**src/rtl/mux_arb_if.sv**
```systemverilog
// Stream bundle for mux_arb: N_CH valid/ready/last input channels, one registered output channel, plus sel.
// Valid/ready rule on every channel: a beat moves on a rising edge where valid and ready are both high; valid never waits on ready.
interface mux_arb_if #(
  parameter int WIDTH = 8,
  parameter int N_CH  = 4
);
  localparam int CH_W = (N_CH > 1) ? $clog2(N_CH) : 1;

  logic [N_CH*WIDTH-1:0] in_data;
  logic [N_CH-1:0]       in_valid;
  logic [N_CH-1:0]       in_last;
  logic [N_CH-1:0]       in_ready;
  logic [CH_W-1:0]       sel;
  logic [WIDTH-1:0]      out_data;
  logic [CH_W-1:0]       out_ch;
  logic                  out_last;
  logic                  out_valid;
  logic                  out_ready;

  modport master (
    output in_data, in_valid, in_last, sel, out_ready,
    input  in_ready, out_data, out_ch, out_last, out_valid
  );

  modport slave (
    input  in_data, in_valid, in_last, sel, out_ready,
    output in_ready, out_data, out_ch, out_last, out_valid
  );
endinterface

```
**src/rtl/mux_arb.sv**
```systemverilog
// Registered N-channel stream mux with round-robin / fixed-priority / external-select arbitration.
// A grant is held for a whole packet (until last); state_o is high while a packet is open.
module mux_arb #(
  parameter int WIDTH = 8,
  parameter int N_CH  = 4,
  parameter int MODE  = 0
) (
  input  logic     clk,
  input  logic     rst,
  mux_arb_if.slave bus,
  output logic     state_o
);
  localparam int CH_W = (N_CH > 1) ? $clog2(N_CH) : 1;

  typedef enum logic {ARB = 1'b0, LOCK = 1'b1} state_e;

  state_e           state_q, state_d;
  logic [CH_W-1:0]  lock_ch_q, lock_ch_d;
  logic [CH_W-1:0]  ptr_q, ptr_d;
  logic [CH_W-1:0]  grant_ch;
  logic             grant_any;
  logic             load, xfer;
  logic             beat_valid, beat_last;
  logic [WIDTH-1:0] beat_data;
  logic [WIDTH-1:0] out_data_q;
  logic [CH_W-1:0]  out_ch_q;
  logic             out_last_q, out_valid_q;

  assign load = !out_valid_q || bus.out_ready;

  // Loops run in reverse search order so the last hit is the winner.
  always_comb begin : arbiter
    int idx;
    idx       = 0;
    grant_any = 1'b0;
    grant_ch  = '0;
    if (state_q == LOCK) begin
      grant_any = 1'b1;
      grant_ch  = lock_ch_q;
    end else if (MODE == 0) begin
      for (int k = N_CH; k >= 1; k--) begin
        idx = (int'(ptr_q) + k) % N_CH;
        if (bus.in_valid[idx]) begin
          grant_any = 1'b1;
          grant_ch  = CH_W'(idx);
        end
      end
    end else if (MODE == 1) begin
      for (int i = N_CH - 1; i >= 0; i--) begin
        if (bus.in_valid[i]) begin
          grant_any = 1'b1;
          grant_ch  = CH_W'(i);
        end
      end
    end else if (int'(bus.sel) < N_CH) begin
      for (int i = 0; i < N_CH; i++) begin
        if (bus.sel == CH_W'(i) && bus.in_valid[i]) begin
          grant_any = 1'b1;
          grant_ch  = CH_W'(i);
        end
      end
    end
  end

  always_comb begin : beat_mux
    beat_valid = 1'b0;
    beat_last  = 1'b0;
    beat_data  = '0;
    for (int i = 0; i < N_CH; i++) begin
      if (grant_ch == CH_W'(i)) begin
        beat_valid = bus.in_valid[i];
        beat_last  = bus.in_last[i];
        beat_data  = bus.in_data[i*WIDTH +: WIDTH];
      end
    end
  end

  assign xfer = !rst && grant_any && load && beat_valid;

  always_comb begin : ready_gen
    bus.in_ready = '0;
    for (int i = 0; i < N_CH; i++) begin
      bus.in_ready[i] = !rst && grant_any && load && (grant_ch == CH_W'(i));
    end
  end

  always_comb begin : fsm_next
    state_d   = state_q;
    lock_ch_d = lock_ch_q;
    ptr_d     = ptr_q;
    if (xfer) begin
      ptr_d = grant_ch;
      if (state_q == ARB && !beat_last) begin
        state_d   = LOCK;
        lock_ch_d = grant_ch;
      end else if (state_q == LOCK && beat_last) begin
        state_d = ARB;
      end
    end
  end

  always_ff @(posedge clk) begin
    if (rst) begin
      state_q     <= ARB;
      lock_ch_q   <= '0;
      ptr_q       <= CH_W'(N_CH - 1);
      out_data_q  <= '0;
      out_ch_q    <= '0;
      out_last_q  <= 1'b0;
      out_valid_q <= 1'b0;
    end else begin
      state_q   <= state_d;
      lock_ch_q <= lock_ch_d;
      ptr_q     <= ptr_d;
      if (load) begin
        out_valid_q <= xfer;
        if (xfer) begin
          out_data_q <= beat_data;
          out_ch_q   <= grant_ch;
          out_last_q <= beat_last;
        end
      end
    end
  end

  assign bus.out_data  = out_data_q;
  assign bus.out_ch    = out_ch_q;
  assign bus.out_last  = out_last_q;
  assign bus.out_valid = out_valid_q;
  assign state_o       = (state_q == LOCK);
endmodule
```
**src/flat_wrapper.sv**
```systemverilog
// flat-port wrapper written by rule: the top's interface ports become plain ports
module mux_arb_flat 
#(
  parameter int WIDTH = 8,
  parameter int N_CH  = 4,
  parameter int MODE  = 0
)
  (clk, rst, state_o, bus_in_data, bus_in_valid, bus_in_last, bus_sel, bus_out_ready, bus_in_ready, bus_out_data, bus_out_ch, bus_out_last, bus_out_valid);
  mux_arb_if #(.WIDTH(WIDTH), .N_CH(N_CH)) bus_i ();
  input  logic clk;
  input  logic rst;
  output logic state_o;
  input wire logic [$bits(bus_i.in_data)-1:0] bus_in_data;
  input wire logic [$bits(bus_i.in_valid)-1:0] bus_in_valid;
  input wire logic [$bits(bus_i.in_last)-1:0] bus_in_last;
  input wire logic [$bits(bus_i.sel)-1:0] bus_sel;
  input wire logic [$bits(bus_i.out_ready)-1:0] bus_out_ready;
  output wire logic [$bits(bus_i.in_ready)-1:0] bus_in_ready;
  output wire logic [$bits(bus_i.out_data)-1:0] bus_out_data;
  output wire logic [$bits(bus_i.out_ch)-1:0] bus_out_ch;
  output wire logic [$bits(bus_i.out_last)-1:0] bus_out_last;
  output wire logic [$bits(bus_i.out_valid)-1:0] bus_out_valid;
  assign bus_i.in_data = bus_in_data;
  assign bus_i.in_valid = bus_in_valid;
  assign bus_i.in_last = bus_in_last;
  assign bus_i.sel = bus_sel;
  assign bus_i.out_ready = bus_out_ready;
  assign bus_in_ready = bus_i.in_ready;
  assign bus_out_data = bus_i.out_data;
  assign bus_out_ch = bus_i.out_ch;
  assign bus_out_last = bus_i.out_last;
  assign bus_out_valid = bus_i.out_valid;
  mux_arb #(.WIDTH(WIDTH), .N_CH(N_CH), .MODE(MODE)) u_core (.clk(clk), .rst(rst), .bus(bus_i), .state_o(state_o));
endmodule
```
**config.mk**
```make
export PLATFORM = ihp-sg13g2
export DESIGN_NAME = mux_arb_flat
export DESIGN_NICKNAME = d
export VERILOG_FILES = /design/src/rtl/mux_arb_if.sv /design/src/rtl/mux_arb.sv /design/src/flat_wrapper.sv
export SDC_FILE = /design/constraint.sdc
export NUM_CORES = 1
export LEC_CHECK = 0
export BUFFER_PORTS_ARGS = -buffer_cell sg13g2_buf_2
export CAP_MARGIN = 20
export CORE_ASPECT_RATIO = 1.1
export CORE_MARGIN = 24
export CORE_UTILIZATION = 45
export DETAILED_ROUTE_END_ITERATION = 10
export PLACE_DENSITY_LB_ADDON = 0.08
export SYNTH_ARGS = -nofsm -noshare
export SYNTH_HDL_FRONTEND = slang
export SYNTH_SLANG_ARGS = --single-unit
```
**constraint.sdc**
```tcl
create_clock -name clk -period 3.7 [get_ports clk]
set_input_delay 0 -clock clk [delete_from_list [all_inputs] [get_ports clk]]
set_output_delay 0 -clock clk [all_outputs]
set_load 0.01 [all_outputs]
```
After elaboration in Yosys (flattened, before gate mapping)
Index checks and enable logic that the tools add are counted.
{"block": "totals", "ff_bits": 17, "inputBits": 45, "out_inout_bits": 17, "wordCells": 81}
{"block": "op_classes", "addsub": 4, "magnitude_cmp": 4, "n_eq_ne": 3, "n_mux": 36, "bitwise": 5, "reduce_logical": 22}
{"cell": "8-bit two-way mux", "count": 4}
{"cell": "1-bit two-way mux", "count": 23}
{"cell": "3-bit by 4-bit < comparator with 1-bit output, second input constant", "count": 4}
{"cell": "2-bit two-way mux", "count": 5}
{"cell": "1-bit logical AND", "count": 9}
{"cell": "1-bit binary-select mux with 2-bit select", "count": 4}
{"cell": "2-bit OR reduction", "count": 4}
{"cell": "2-bit AND reduction", "count": 3}
{"cell": "2-bit by 1-bit adder with 2-bit output, second input constant", "count": 2}
{"cell": "2-bit adder, second input constant", "count": 2}
{"cell": "1-bit AND, first input constant", "count": 4}
{"cell": "2-bit == test, second input constant", "count": 2}
{"cell": "1-bit logical NOT", "count": 3}
{"cell": "2-bit by 1-bit == test with 1-bit output, second input constant", "count": 1}
{"cell": "2-bit logical NOT", "count": 1}
{"cell": "2-bit nonzero test", "count": 1}
{"cell": "1-bit logical OR", "count": 1}
{"cell": "1-bit inverter", "count": 1}

Logic depth before layout (Yosys ltp)
Gate-level depths: netlist of run 1.
{"block": "depth", "ltp_word": 20, "ltp_mapped": 11, "mapped_depth_nobuf": 7}

Least setup slack after synthesis of run 1
OpenSTA, ideal clock, no wires.
{"block": "synth_timing", "kind": "reg2reg", "startpoint": "register u_core.ptr_q[1]", "endpoint": "register u_core.lock_ch_q[0]", "setup_ps": 118, "t_arrival_ps": 1244, "required_time_ps": 3582, "path_slack_ps": 2338, "stages_incl_launch_ff": 11, "path_buffers": 3, "synth_period_minus_slack_ps": 1362, "cell_sequence": "dfrbpq_1 buf_4 mux2_1 a22oi_1 o21ai_1 mux2_1 buf_4 mux2_1 buf_4 or3_1 mux2_1"}
{"block": "synth_between", "elab_chain_cells": 17, "word_cells_on_any_way": 44, "cone_classes": "add/sub (4); eq/ne (3); mux (30); reduce/logical (7)"}
{"element": "start, declared", "line": "mux_arb.sv:19", "text": "logic [CH_W-1:0] ptr_q, ptr_d;"}
{"element": "start signal, assigned", "line": "mux_arb.sv:106", "text": "ptr_q <= CH_W'(N_CH - 1);"}
{"element": "start signal, assigned", "line": "mux_arb.sv:114", "text": "ptr_q <= ptr_d;"}
{"element": "2-bit by 1-bit adder with 2-bit output", "line": "mux_arb.sv:42", "text": "idx = (int'(ptr_q) + k) % N_CH;"}
{"element": "1-bit binary-select mux with 2-bit select", "line": "mux_arb.sv:43", "text": "if (bus.in_valid[idx]) begin"}
{"element": "1-bit two-way mux (implied by the code) (2 in series)", "line": "mux_arb.sv:43"}
{"element": "2-bit two-way mux (4 in series)", "line": "mux_arb.sv:43"}
{"element": "2-bit two-way mux", "line": "mux_arb.sv:37", "text": "if (state_q == LOCK) begin"}
{"element": "2-bit logical NOT", "line": "mux_arb.sv:70", "text": "if (grant_ch == CH_W'(i)) begin"}
{"element": "1-bit two-way mux (4 in series)", "line": "mux_arb.sv:70"}
{"element": "1-bit logical NOT", "line": "mux_arb.sv:93", "text": "if (state_q == ARB && !beat_last) begin"}
{"element": "1-bit logical AND", "line": "mux_arb.sv:93"}
{"element": "2-bit AND reduction (no line)"}
{"element": "end signal, assigned", "line": "mux_arb.sv:113", "text": "lock_ch_q <= lock_ch_d;"}
{"element": "end, declared", "line": "mux_arb.sv:18", "text": "logic [CH_W-1:0] lock_ch_q, lock_ch_d;"}
Parallel ways exist; a longest one is shown, timed or not. The select of a mux whose other input is x is not followed.
A chain may end at the register's enable or synchronous reset.

Final worst setup path of run 1
{"block": "layout_timing", "startpoint": "register u_core.state_q (netlist: u_core.state_o)", "endpoint": "register u_core.out_data_q[3] (netlist: u_core.bus.out_data[3])"}
{"block": "layout_between", "elab_chain_cells": 8, "word_cells_on_any_way": 18, "cone_classes": "eq/ne (3); mux (10); reduce/logical (5)"}
{"element": "start, declared", "line": "mux_arb.sv:17", "text": "state_e state_q, state_d;"}
{"element": "start signal, assigned", "line": "mux_arb.sv:112", "text": "state_q <= state_d;"}
{"element": "2-bit two-way mux", "line": "mux_arb.sv:37"}
{"element": "2-bit logical NOT", "line": "mux_arb.sv:70"}
{"element": "1-bit two-way mux (4 in series)", "line": "mux_arb.sv:70"}
{"element": "1-bit logical AND", "line": "mux_arb.sv:78", "text": "assign xfer = !rst && grant_any && load && beat_valid;"}
{"element": "2-bit AND reduction (no line)"}
{"element": "end signal, assigned", "line": "mux_arb.sv:118", "text": "out_data_q <= beat_data;"}
{"element": "end, declared", "line": "mux_arb.sv:25", "text": "logic [WIDTH-1:0] out_data_q;"}
Parallel ways exist; a longest one is shown, timed or not.

==> results.md, run 1 <==
* Iteration-0 DRC Markers at 98
* Clock Latency Late Sink at 0.19 ns
* Pwr dens at 294 nW/um^2
* Post-synth cell types at 25
* Worst EP arrival at 1.90 ns
* Metal3 Routed Length at 2620 microns
* Max IR drop VDD at 2810 uV
* Post-synthesis cell count at 135
* Tapcells at 0
* Cells after DPL at 210
* Antenna-violating nets left at 0
* Worst reg2reg startpoint: u_core.state_o
* Reg clk slew, reported paths at 0.06 ns
* Crit start category: flip-flop
* First-pass GRT wire length at 8690 microns
* Cts bufs inserted at 5
* Avg Vias per Cell at 5.68
* HP Class: input pin to flip-flop
* Worst slew margin at 0.891
* Required @ worst endpoint at 3.76 ns
* Worst r2r dst: u_core.bus.out_data[3]
* Critical Path End: u_core.bus.out_data[3]
* Post-route cell area at 2940 sq um
* Reg2reg setup slack at 1.86 ns
* Antenna Cells at 0
* RSZ-0062 raised after global routing: false
* IO Count at 62
* Syn Std Cell Area at 2250 sq um
* WL Metal2 at 3050 microns
* CTS Hold Bufs at 0
* Final hold vios at 0
* Num rows at 18
* Lkg Pwr at 118 nW
* Max Root-Sink Buffers at 2
* Status: completed
* Post CTS Setup Buffer Count at 0
* CTS Sinks at 17
* Die ar. at 14100 sq um
* Final setup fails at 0
* Crit path from: u_core.state_o
* Pwr Total at 0.862 mW
* Total global routing overflow at 0
* TritonCTS clock tree: built
* Max-cap violations at 0
* Minimum clock period at 1.84 ns
* Final worst path period share at 0.496
* Chip Height at 122 microns
* Worst Skew at 0.00462 ns
* Initial antenna violation count at 0
* Layout cell share with drive strength beyond 1 at 0.303
* Worst Setup End Kind: flip-flop
* Warnings from Yosys at 1
* Die Wd at 115 microns
* Metal4 wire len at 89 microns
* Commonest cells after routing, fill and taps aside: buf_2 (64), nand2_1 (17), dfrbpq_1 (17), tiehi (17), a21oi_1 (15)
* Routed WL per cell at 26.4 microns
* Total track usage at 0.0561
* Synth-to-layout area growth at 30.4%
* Fin cells at 218
* Register area share after synthesis at 0.370
* Setup TNS at 0 ns
* 1st-pass router iterations at 4
* Crit path max fanout at 8
* Port Buffers at 59
* Placed standard-cell area at 2870 sq um
* Fill count at 241
* Commonest non-fill, non-tap cell in the layout: buf_2
* Crit path kind: flip-flop to flip-flop
* Worst-margin pin slew at 0.273 ns
* Core Area at 4570 sq um
* Post-CTS Resized at 0
* R2r worst-path depth at 9
* H-tree levels at 2
* Layout Nets at 262
* FF+latch count, synth at 17
* Root buffer cell: buf_2
* Detailed Route WL at 5760 microns
* Routability Congestion at 0.613
* Mean Syn Cell Area at 16.7 sq um
* Post-route DRC at 0
* DR vias at 1238
* Max-fanout violation count at 0
* Max Fclk at 545 MHz
* Pins Over Slew Limit at 0
* Vias in the first global route at 1302
* Hold path depth at 3
* Largest net degree at the start of global routing at 9
* Initial Util at 0.492
* HPWL after detailed placement at 4900 microns
[synthesized netlist by cell type, drive strengths merged]
library cell  count  area [sq um]
buf               9          94.3
nand2b           14           127
nand3b            3          38.1
nand2            17           123
a22oi             2          21.7
and2              3          27.2
nor2b             6          54.4
a21oi            16           151
a21o              3          38.1
o21ai             7          63.5
a221oi            2          29.0
nor2              3          21.8
nor4              2          32.7
inv               7          38.1
tiehi             1          7.26
or3               2          25.4
nor3              2          18.1
dfrbpq           17           833
mux2              5          90.7
or2               4          36.3
mux4             10           381
[per-stage QoR]
stage,setup slack [ns],hold WS [ns],utilization
2_1_floorplan,2.34,0.135,-
3_3_place_gp,1.95,0.208,0.629
3_5_place_dp,1.89,0.218,0.629
4_1_cts,1.86,0.0124,0.642
5_1_grt,1.71,0.0149,0.642
6_report,1.86,0.0288,0.642
[area by class of cell]
type	count	area [sq um]	share of cell area
Multi-Input combinational cell	101	1280	0.436
Sequential cell	17	833	0.284
Timing Repair Buffer	68	601	0.205
Tie cell	17	123	0.0420
Clock buffer	5	45.4	0.0155
Inverter	7	38.1	0.0130
Clock inverter	3	16.3	0.00556
[layer usage]
metal / up-vias / GRT usage / part of all wire
Metal1: 644 / - / -
Metal2: 579 / 0.143 / 0.53
Metal3: 15 / 0.0894 / 0.45
Metal4: 0 / 0 / 0.015
Metal5: - / 0 / 0
[flip-flops by register name, indices dropped and copies added, names as in the netlist]
signal                cells
u_core.bus.out_data       8
u_core.bus.out_ch         2
u_core.lock_ch_q          2
u_core.ptr_q              2
u_core.bus.out_last       1
u_core.bus.out_valid      1
u_core.state_o            1
[worst max-delay path, cell delays in order, from the launching register on]
cell      delay (ns)
dfrbpq_1        0.20
buf_1           0.14
a21o_1          0.13
a21oi_1         0.13
or3_1           0.27
buf_1           0.30
inv_1           0.17
mux4_1          0.24
nand2b_1        0.06
a21oi_1         0.07
[power by group]
group	switching [mW]	internal [mW]
Clock	0.0425	0.0293
Sequential	0.0202	0.324
Combinational	0.197	0.249
Total	0.260	0.602
[cells by family after synthesis]
group	share of synthesized area
buffers and inverters	0.0588
DFF	0.370
other	0.00322
muxes	0.210
AOI/OAI and AO/OA	0.135
and+or+nand+nor	0.224
[worst min-delay path by stage]
| stage | start | to | slack [ns] |
|---|---|---|---|
| 2_1_floorplan | bus_out_ready | u_core.bus.out_valid | 0.14 |
| 5_1_grt | bus_out_ready | u_core.bus.out_valid | 0.01 |
| 4_1_cts | bus_out_ready | u_core.bus.out_valid | 0.01 |
| 6_report | bus_out_ready | u_core.bus.out_valid | 0.03 |
| 3_3_place_gp | bus_out_ready | u_core.bus.out_valid | 0.21 |
| 3_5_place_dp | bus_out_ready | u_core.bus.out_valid | 0.22 |
(Power assumes the default switching activity.)
==> inputs of run 2 (changes only) <==
==> constraint.sdc (replaced) <==
create_clock -name clk -period 1.8 [get_ports clk]
set_input_delay 0 -clock clk [delete_from_list [all_inputs] [get_ports clk]]
set_output_delay 0 -clock clk [all_outputs]
set_load 0.01 [all_outputs]
==> results.md, run 2 (synthesis results as in run 1) <==
* Worst Skew at 0.00517 ns (+0.000547 ns)
* Sw Share at 0.299 (-0.00231)
* HPWL after detailed placement at 4750 microns (-3.0%)
* Largest net degree at the start of global routing at 9 (unchanged)
* Post-CTS Resized at 0 (unchanged)
* Initial antenna violation count at 0 (unchanged)
* Worst EP arrival at 1.66 ns (-0.24 ns)
* Metal2 GRT Util at 0.136 (-0.00689)
* Tapcells at 0 (unchanged)
* Crit path max fanout at 8 (unchanged)
* Required @ worst endpoint at 1.87 ns (-1.89 ns)
* Comb pwr share at 0.516 (about the same)
* 1st-pass router iterations at 4 (unchanged)
* TritonCTS clock tree: built
* Die Wd at 115 microns (unchanged)
* Max Root-Sink Buffers at 2 (unchanged)
* Pins Over Slew Limit at 0 (unchanged)
* Max-fanout violation count at 0 (unchanged)
* Routability Congestion at 0.610 (-0.49%)
* Part of the power in registers at 0.399 (about the same)
* Post CTS Setup Buffer Count at 0 (unchanged)
* Layout cell share with drive strength beyond 1 at 0.300 (-0.00230)
* IO Count at 62 (unchanged)
* Psw at 0.533 mW (+110%)
* Worst slew margin at 0.905 (+0.0140)
* Crit start category: flip-flop
* Grt Metal4 use at 0 (unchanged)
* Max Fclk at 627 MHz (+15%)
* Die ar. at 14100 sq um (unchanged)
* Setup TNS at 0 ns (unchanged)
* Pwr dens at 596 nW/um^2 (+100%)
* Fin cells at 223 (+2.3%)
* Worst-margin pin slew at 0.238 ns (-0.0352 ns)
* Max-cap violations at 0 (unchanged)
* HP Class: input pin to flip-flop
* Detailed Route WL at 5570 microns (-3.3%)
* Max IR drop VDD at 6010 uV (+110%)
* Layout Nets at 267 (+1.9%)
* Status: completed
* Clock Power Share at 0.085 (+0.002)
* Total global routing overflow at 0 (unchanged)
* Chip Height at 122 microns (unchanged)
* Pwr Total at 1.78 mW (+110%)
* CTS Sinks at 17 (unchanged)
* Iteration-0 DRC Markers at 66 (-33%)
* Post-route cell area at 2990 sq um (+1.9%)
* Clock Latency Late Sink at 0.19 ns (about the same)
* Hold slack final at 0.158 ns (+0.129 ns)
* Crit path kind: flip-flop to flip-flop
* Final setup fails at 0 (unchanged)
* Lkg Pwr at 112 nW (-5.4%)
* Post-route DRC at 0 (unchanged)
* Worst Setup End Kind: flip-flop
* Vias in the first global route at 1261 (-3.1%)
* Final worst path period share at 0.886 (+0.390)
* Routed WL per cell at 25.0 microns (-5.5%)
* First-pass GRT wire length at 8370 microns (-3.7%)
* RSZ-0062 raised after global routing: false
* Core Area at 4570 sq um (unchanged)
* Root buffer cell: buf_2
* Synth-to-layout area growth at 32.9%
* DR vias at 1192 (-3.7%)
* Antenna Cells at 0 (unchanged)
* Port Buffers at 59 (unchanged)
* Num rows at 18 (unchanged)
* Total track usage at 0.0545 (-0.00159)
* Antenna-violating nets left at 0 (unchanged)
* Cells after DPL at 213 (+1.4%)
* Minimum clock period at 1.60 ns (-0.240 ns)
* Internal power at 1.25 mW (+110%)
* Cts bufs inserted at 5 (unchanged)
* Metal3 Track Usage GR at 0.0889 (-0.000495)
* Most used routing layer: Metal2
* Avg Vias per Cell at 5.35 (-5.9%)
* Reg clk slew, reported paths at 0.06 ns (about the same)
* Commonest non-fill, non-tap cell in the layout: buf_2
* Placed standard-cell area at 2900 sq um (+0.82%)
* Commonest cells after routing, fill and taps aside: buf_2 (65), nand2_1 (17), dfrbpq_1 (17), tiehi (17), a21oi_1 (15)
* Max FFs per register at 8 (unchanged)
* Initial Util at 0.492 (unchanged)
* Final hold vios at 0 (unchanged)
* H-tree levels at 2 (unchanged)
[run 2: changes by cell type in the layout (fill, tap and decap cells not counted), sizes merged]
cell / previous run / this run
buf: 73 / 76
dlygate4sd3: 0 / 2
[run 2: area by class of cell]
class | count | area (sq um)
Clock buffer | 5 | 45.4
Clock inverter | 3 | 16.3
Fill cell | 258 | 1580
Inverter | 7 | 38.1
Multi-Input combinational cell | 101 | 1280
Sequential cell | 17 | 833
Tie cell | 17 | 123
Timing Repair Buffer | 73 | 657
[run 2: layer usage]
metal / vias to the layer above / wire, microns / part of all wire
Metal5: - / 0 / 0
Metal4: 0 / 64 / 0.011
Metal3: 14 / 2550 / 0.46
Metal2: 523 / 2950 / 0.53
Metal1: 655 / - / -
[run 2: critical path: stages, from the launching register on]
cell and delay (ns):
dfrbpq_1 0.22, buf_1 0.15, nand2_1 0.09, a221oi_1 0.22, o21ai_1 0.14, o21ai_1 0.10, mux2_1 0.20, buf_1 0.18
nand2_1 0.09, a21oi_1 0.09
[run 2: per-stage QoR]
stage,util,worst slack [ns]
floorplan,-,0.438
global placement,0.634,0.291
detailed placement,0.634,0.225
CTS,0.651,0.199
global route,0.654,0.0268
finish,0.654,0.205
[run 2: worst paths after layout]
kind	from	to	slack, ns	cells past startpoint
max	u_core.ptr_q[1]	u_core.bus.out_data[5]	0.20	9
min	bus_in_data[20]	u_core.bus.out_data[4]	0.16	4
max reg2reg	u_core.ptr_q[1]	u_core.bus.out_data[5]	0.20	9
min reg2reg	u_core.bus.out_last	u_core.bus.out_last	0.30	2
[run 2: timing repair]
action                                 in CTS  in global routing
endpoints found under the hold margin       1                  1
hold buffers                                1                  1
setup endpoints to repair                   0                  0
[run 2: power groups by stage]
stage	logic, mW	registers, mW	clock network, mW
after CTS	0.926	0.713	0.152
after global routing	1.00	0.720	0.171
final	0.920	0.712	0.151
after detailed placement	0.917	0.722	0
after floorplan	0.693	0.729	0
after global placement	0.904	0.720	0
==> inputs of run 3 (changes only) <==
--- a/config.mk
+++ b/config.mk
@@ -12,6 +12,7 @@
 export CORE_UTILIZATION = 45
 export DETAILED_ROUTE_END_ITERATION = 10
 export PLACE_DENSITY_LB_ADDON = 0.08
+export SETUP_SLACK_MARGIN = 0.3
 export SYNTH_ARGS = -nofsm -noshare
 export SYNTH_HDL_FRONTEND = slang
 export SYNTH_SLANG_ARGS = --single-unit
==> results.md, run 3 (synthesis results as in run 1) <==
* Antenna-violating nets left at 0 (unchanged)
* Worst Setup End Kind: flip-flop
* Total track usage at 0.0546 (+0.0000723)
* DR vias at 1194 (+0.17%)
* Max Root-Sink Buffers at 2 (unchanged)
* Crit start category: flip-flop
* Metal3 Routed Length at 2540 microns (-0.55%)
* Largest net degree at the start of global routing at 9 (unchanged)
* Setup TNS at 0 ns (unchanged)
* Die ar. at 14100 sq um (unchanged)
* Max-fanout violation count at 0 (unchanged)
* Required @ worst endpoint at 1.88 ns (about the same)
* Initial antenna violation count at 0 (unchanged)
* Routability Congestion at 0.610 (unchanged)
* Commonest cells after routing, fill and taps aside: buf_2 (67), tiehi (17), nand2_1 (16)
* Crit path max fanout at 7 (-1)
* HPWL after detailed placement at 4750 microns (unchanged)
* Crit path kind: flip-flop to flip-flop
* CTS Sinks at 17 (unchanged)
* Cts bufs inserted at 5 (unchanged)
* Port Buffers at 59 (unchanged)
* Worst slew margin at 0.905 (about the same)
* Worst EP arrival at 1.49 ns (-0.17 ns)
* Post-route DRC at 0 (unchanged)
* Root buffer cell: buf_2
* IO Count at 62 (unchanged)
* TritonCTS clock tree: built
* Final WS setup at 0.391 ns (+0.187 ns)
* Die Wd at 115 microns (unchanged)
* Final hold vios at 0 (unchanged)
* Clock Latency Late Sink at 0.19 ns (about the same)
* Max-cap violations at 0 (unchanged)
* Place WS at 0.225 ns (unchanged)
* Total global routing overflow at 0 (unchanged)
* Routed WL per cell at 25.0 microns (about the same)
* Layout cell share with drive strength beyond 1 at 0.345 (+0.0447)
* Chip Height at 122 microns (unchanged)
* H-tree levels at 2 (unchanged)
* Lkg Pwr at 109 nW (-2.4%)
* Initial Util at 0.492 (unchanged)
* Iteration-0 DRC Markers at 52 (-21%)
* Max FFs per register at 8 (unchanged)
* Worst-margin pin slew at 0.238 ns (+0.000146 ns)
* WL Metal2 at 3060 microns (+3.7%)
* Num rows at 18 (unchanged)
* Reg clk slew, reported paths at 0.06 ns (about the same)
* Detailed Route WL at 5640 microns (+1.4%)
* Tapcells at 0 (unchanged)
* RSZ-0062 raised after global routing: false
* Final setup fails at 0 (unchanged)
* Metal4 wire len at 46 microns (-28%)
* Layout Nets at 270 (+1.1%)
* 1st-pass router iterations at 4 (unchanged)
* Minimum clock period at 1.41 ns (-0.187 ns)
* Pwr dens at 605 nW/um^2 (+1.5%)
* HP Class: input pin to flip-flop
* Pins Over Slew Limit at 0 (unchanged)
* Final core occ at 0.673 (+0.0190)
* Avg Vias per Cell at 5.28 (-1.2%)
* Status: completed
* Final worst path period share at 0.783 (-0.104)
* Core Area at 4570 sq um (unchanged)
* Max IR drop VDD at 6060 uV (+0.78%)
* Antenna Cells at 0 (unchanged)
* Max Fclk at 710 MHz (+13%)
* Synth-to-layout area growth at 36.7%
* Vias in the first global route at 1264 (+0.24%)
* Worst Skew at 0.00397 ns (-0.00120 ns)
* First-pass GRT wire length at 8390 microns (+0.26%)
* Commonest non-fill, non-tap cell in the layout: buf_2
## run 3: cell types whose count changed in the layout (fill, tap and decap cells not counted), sizes merged
cell and change:
buf +3
## run 3: metal layers
| metal | global-route usage | vias to the layer above | share of wire |
|---|---|---|---|
| Metal5 | 0 | - | 0 |
| Metal4 | 0 | 0 | 0.0082 |
| Metal3 | 0.0887 | 8 | 0.45 |
| Metal2 | 0.137 | 527 | 0.54 |
| Metal1 | - | 659 | - |
## run 3: worst max-delay path: stages, from the launching register on
cell and delay [ns]:
dfrbpq_2 0.23, buf_1 0.12, nand2b_1 0.11, a21oi_2 0.05, nor4_2 0.17, o21ai_1 0.08, mux2_2 0.21, or3_1 0.19
mux2_1 0.14
## run 3: stage by stage
step                      std cells  area, sq um  hold WS, ns  total power [mW]
final                           226         3080        0.155              1.86
after CTS                       222         2980      0.00394              1.80
after floorplan                 151         2370        0.135              1.42
after detailed placement        213         2900        0.166              1.64
after global routing            226         3080        0.146              1.97
after global placement          213         2900        0.162              1.62
## run 3: path summary, 6_finish.rpt
path / to / slack [ns] / depth (start not counted) / startpoint
worst max-delay path: u_core.lock_ch_q[1] / 0.39 / 8 / u_core.state_o
worst min register to register: u_core.bus.out_last / 0.30 / 2 / u_core.bus.out_last
worst max register to register: u_core.lock_ch_q[1] / 0.39 / 8 / u_core.state_o
worst min-delay path: u_core.bus.out_data[4] / 0.16 / 4 / bus_in_data[20]
## run 3: power by group
group          switching, mW  internal (mW)
sequential            0.0488          0.669
combinational          0.405          0.588
clock                 0.0919         0.0602
total                  0.546           1.32
## run 3: cell type report
cell class              count  area, sq um
clock buffers               5         45.4
clock inverters             3         16.3
fillers                   251         1490
inverters                   7         38.1
multi-input cells         101         1290
flip-flops and latches     17          836
tie cells                  17          123
repair buffers             76          731
## run 3: timing repair
action	in CTS	in global routing
endpoints found under the hold margin	1	1
endpoints found under the setup margin	10	18
pin swaps	0	4
resized for setup	4	12
hold buffers	1	1
setup buffers	0	3
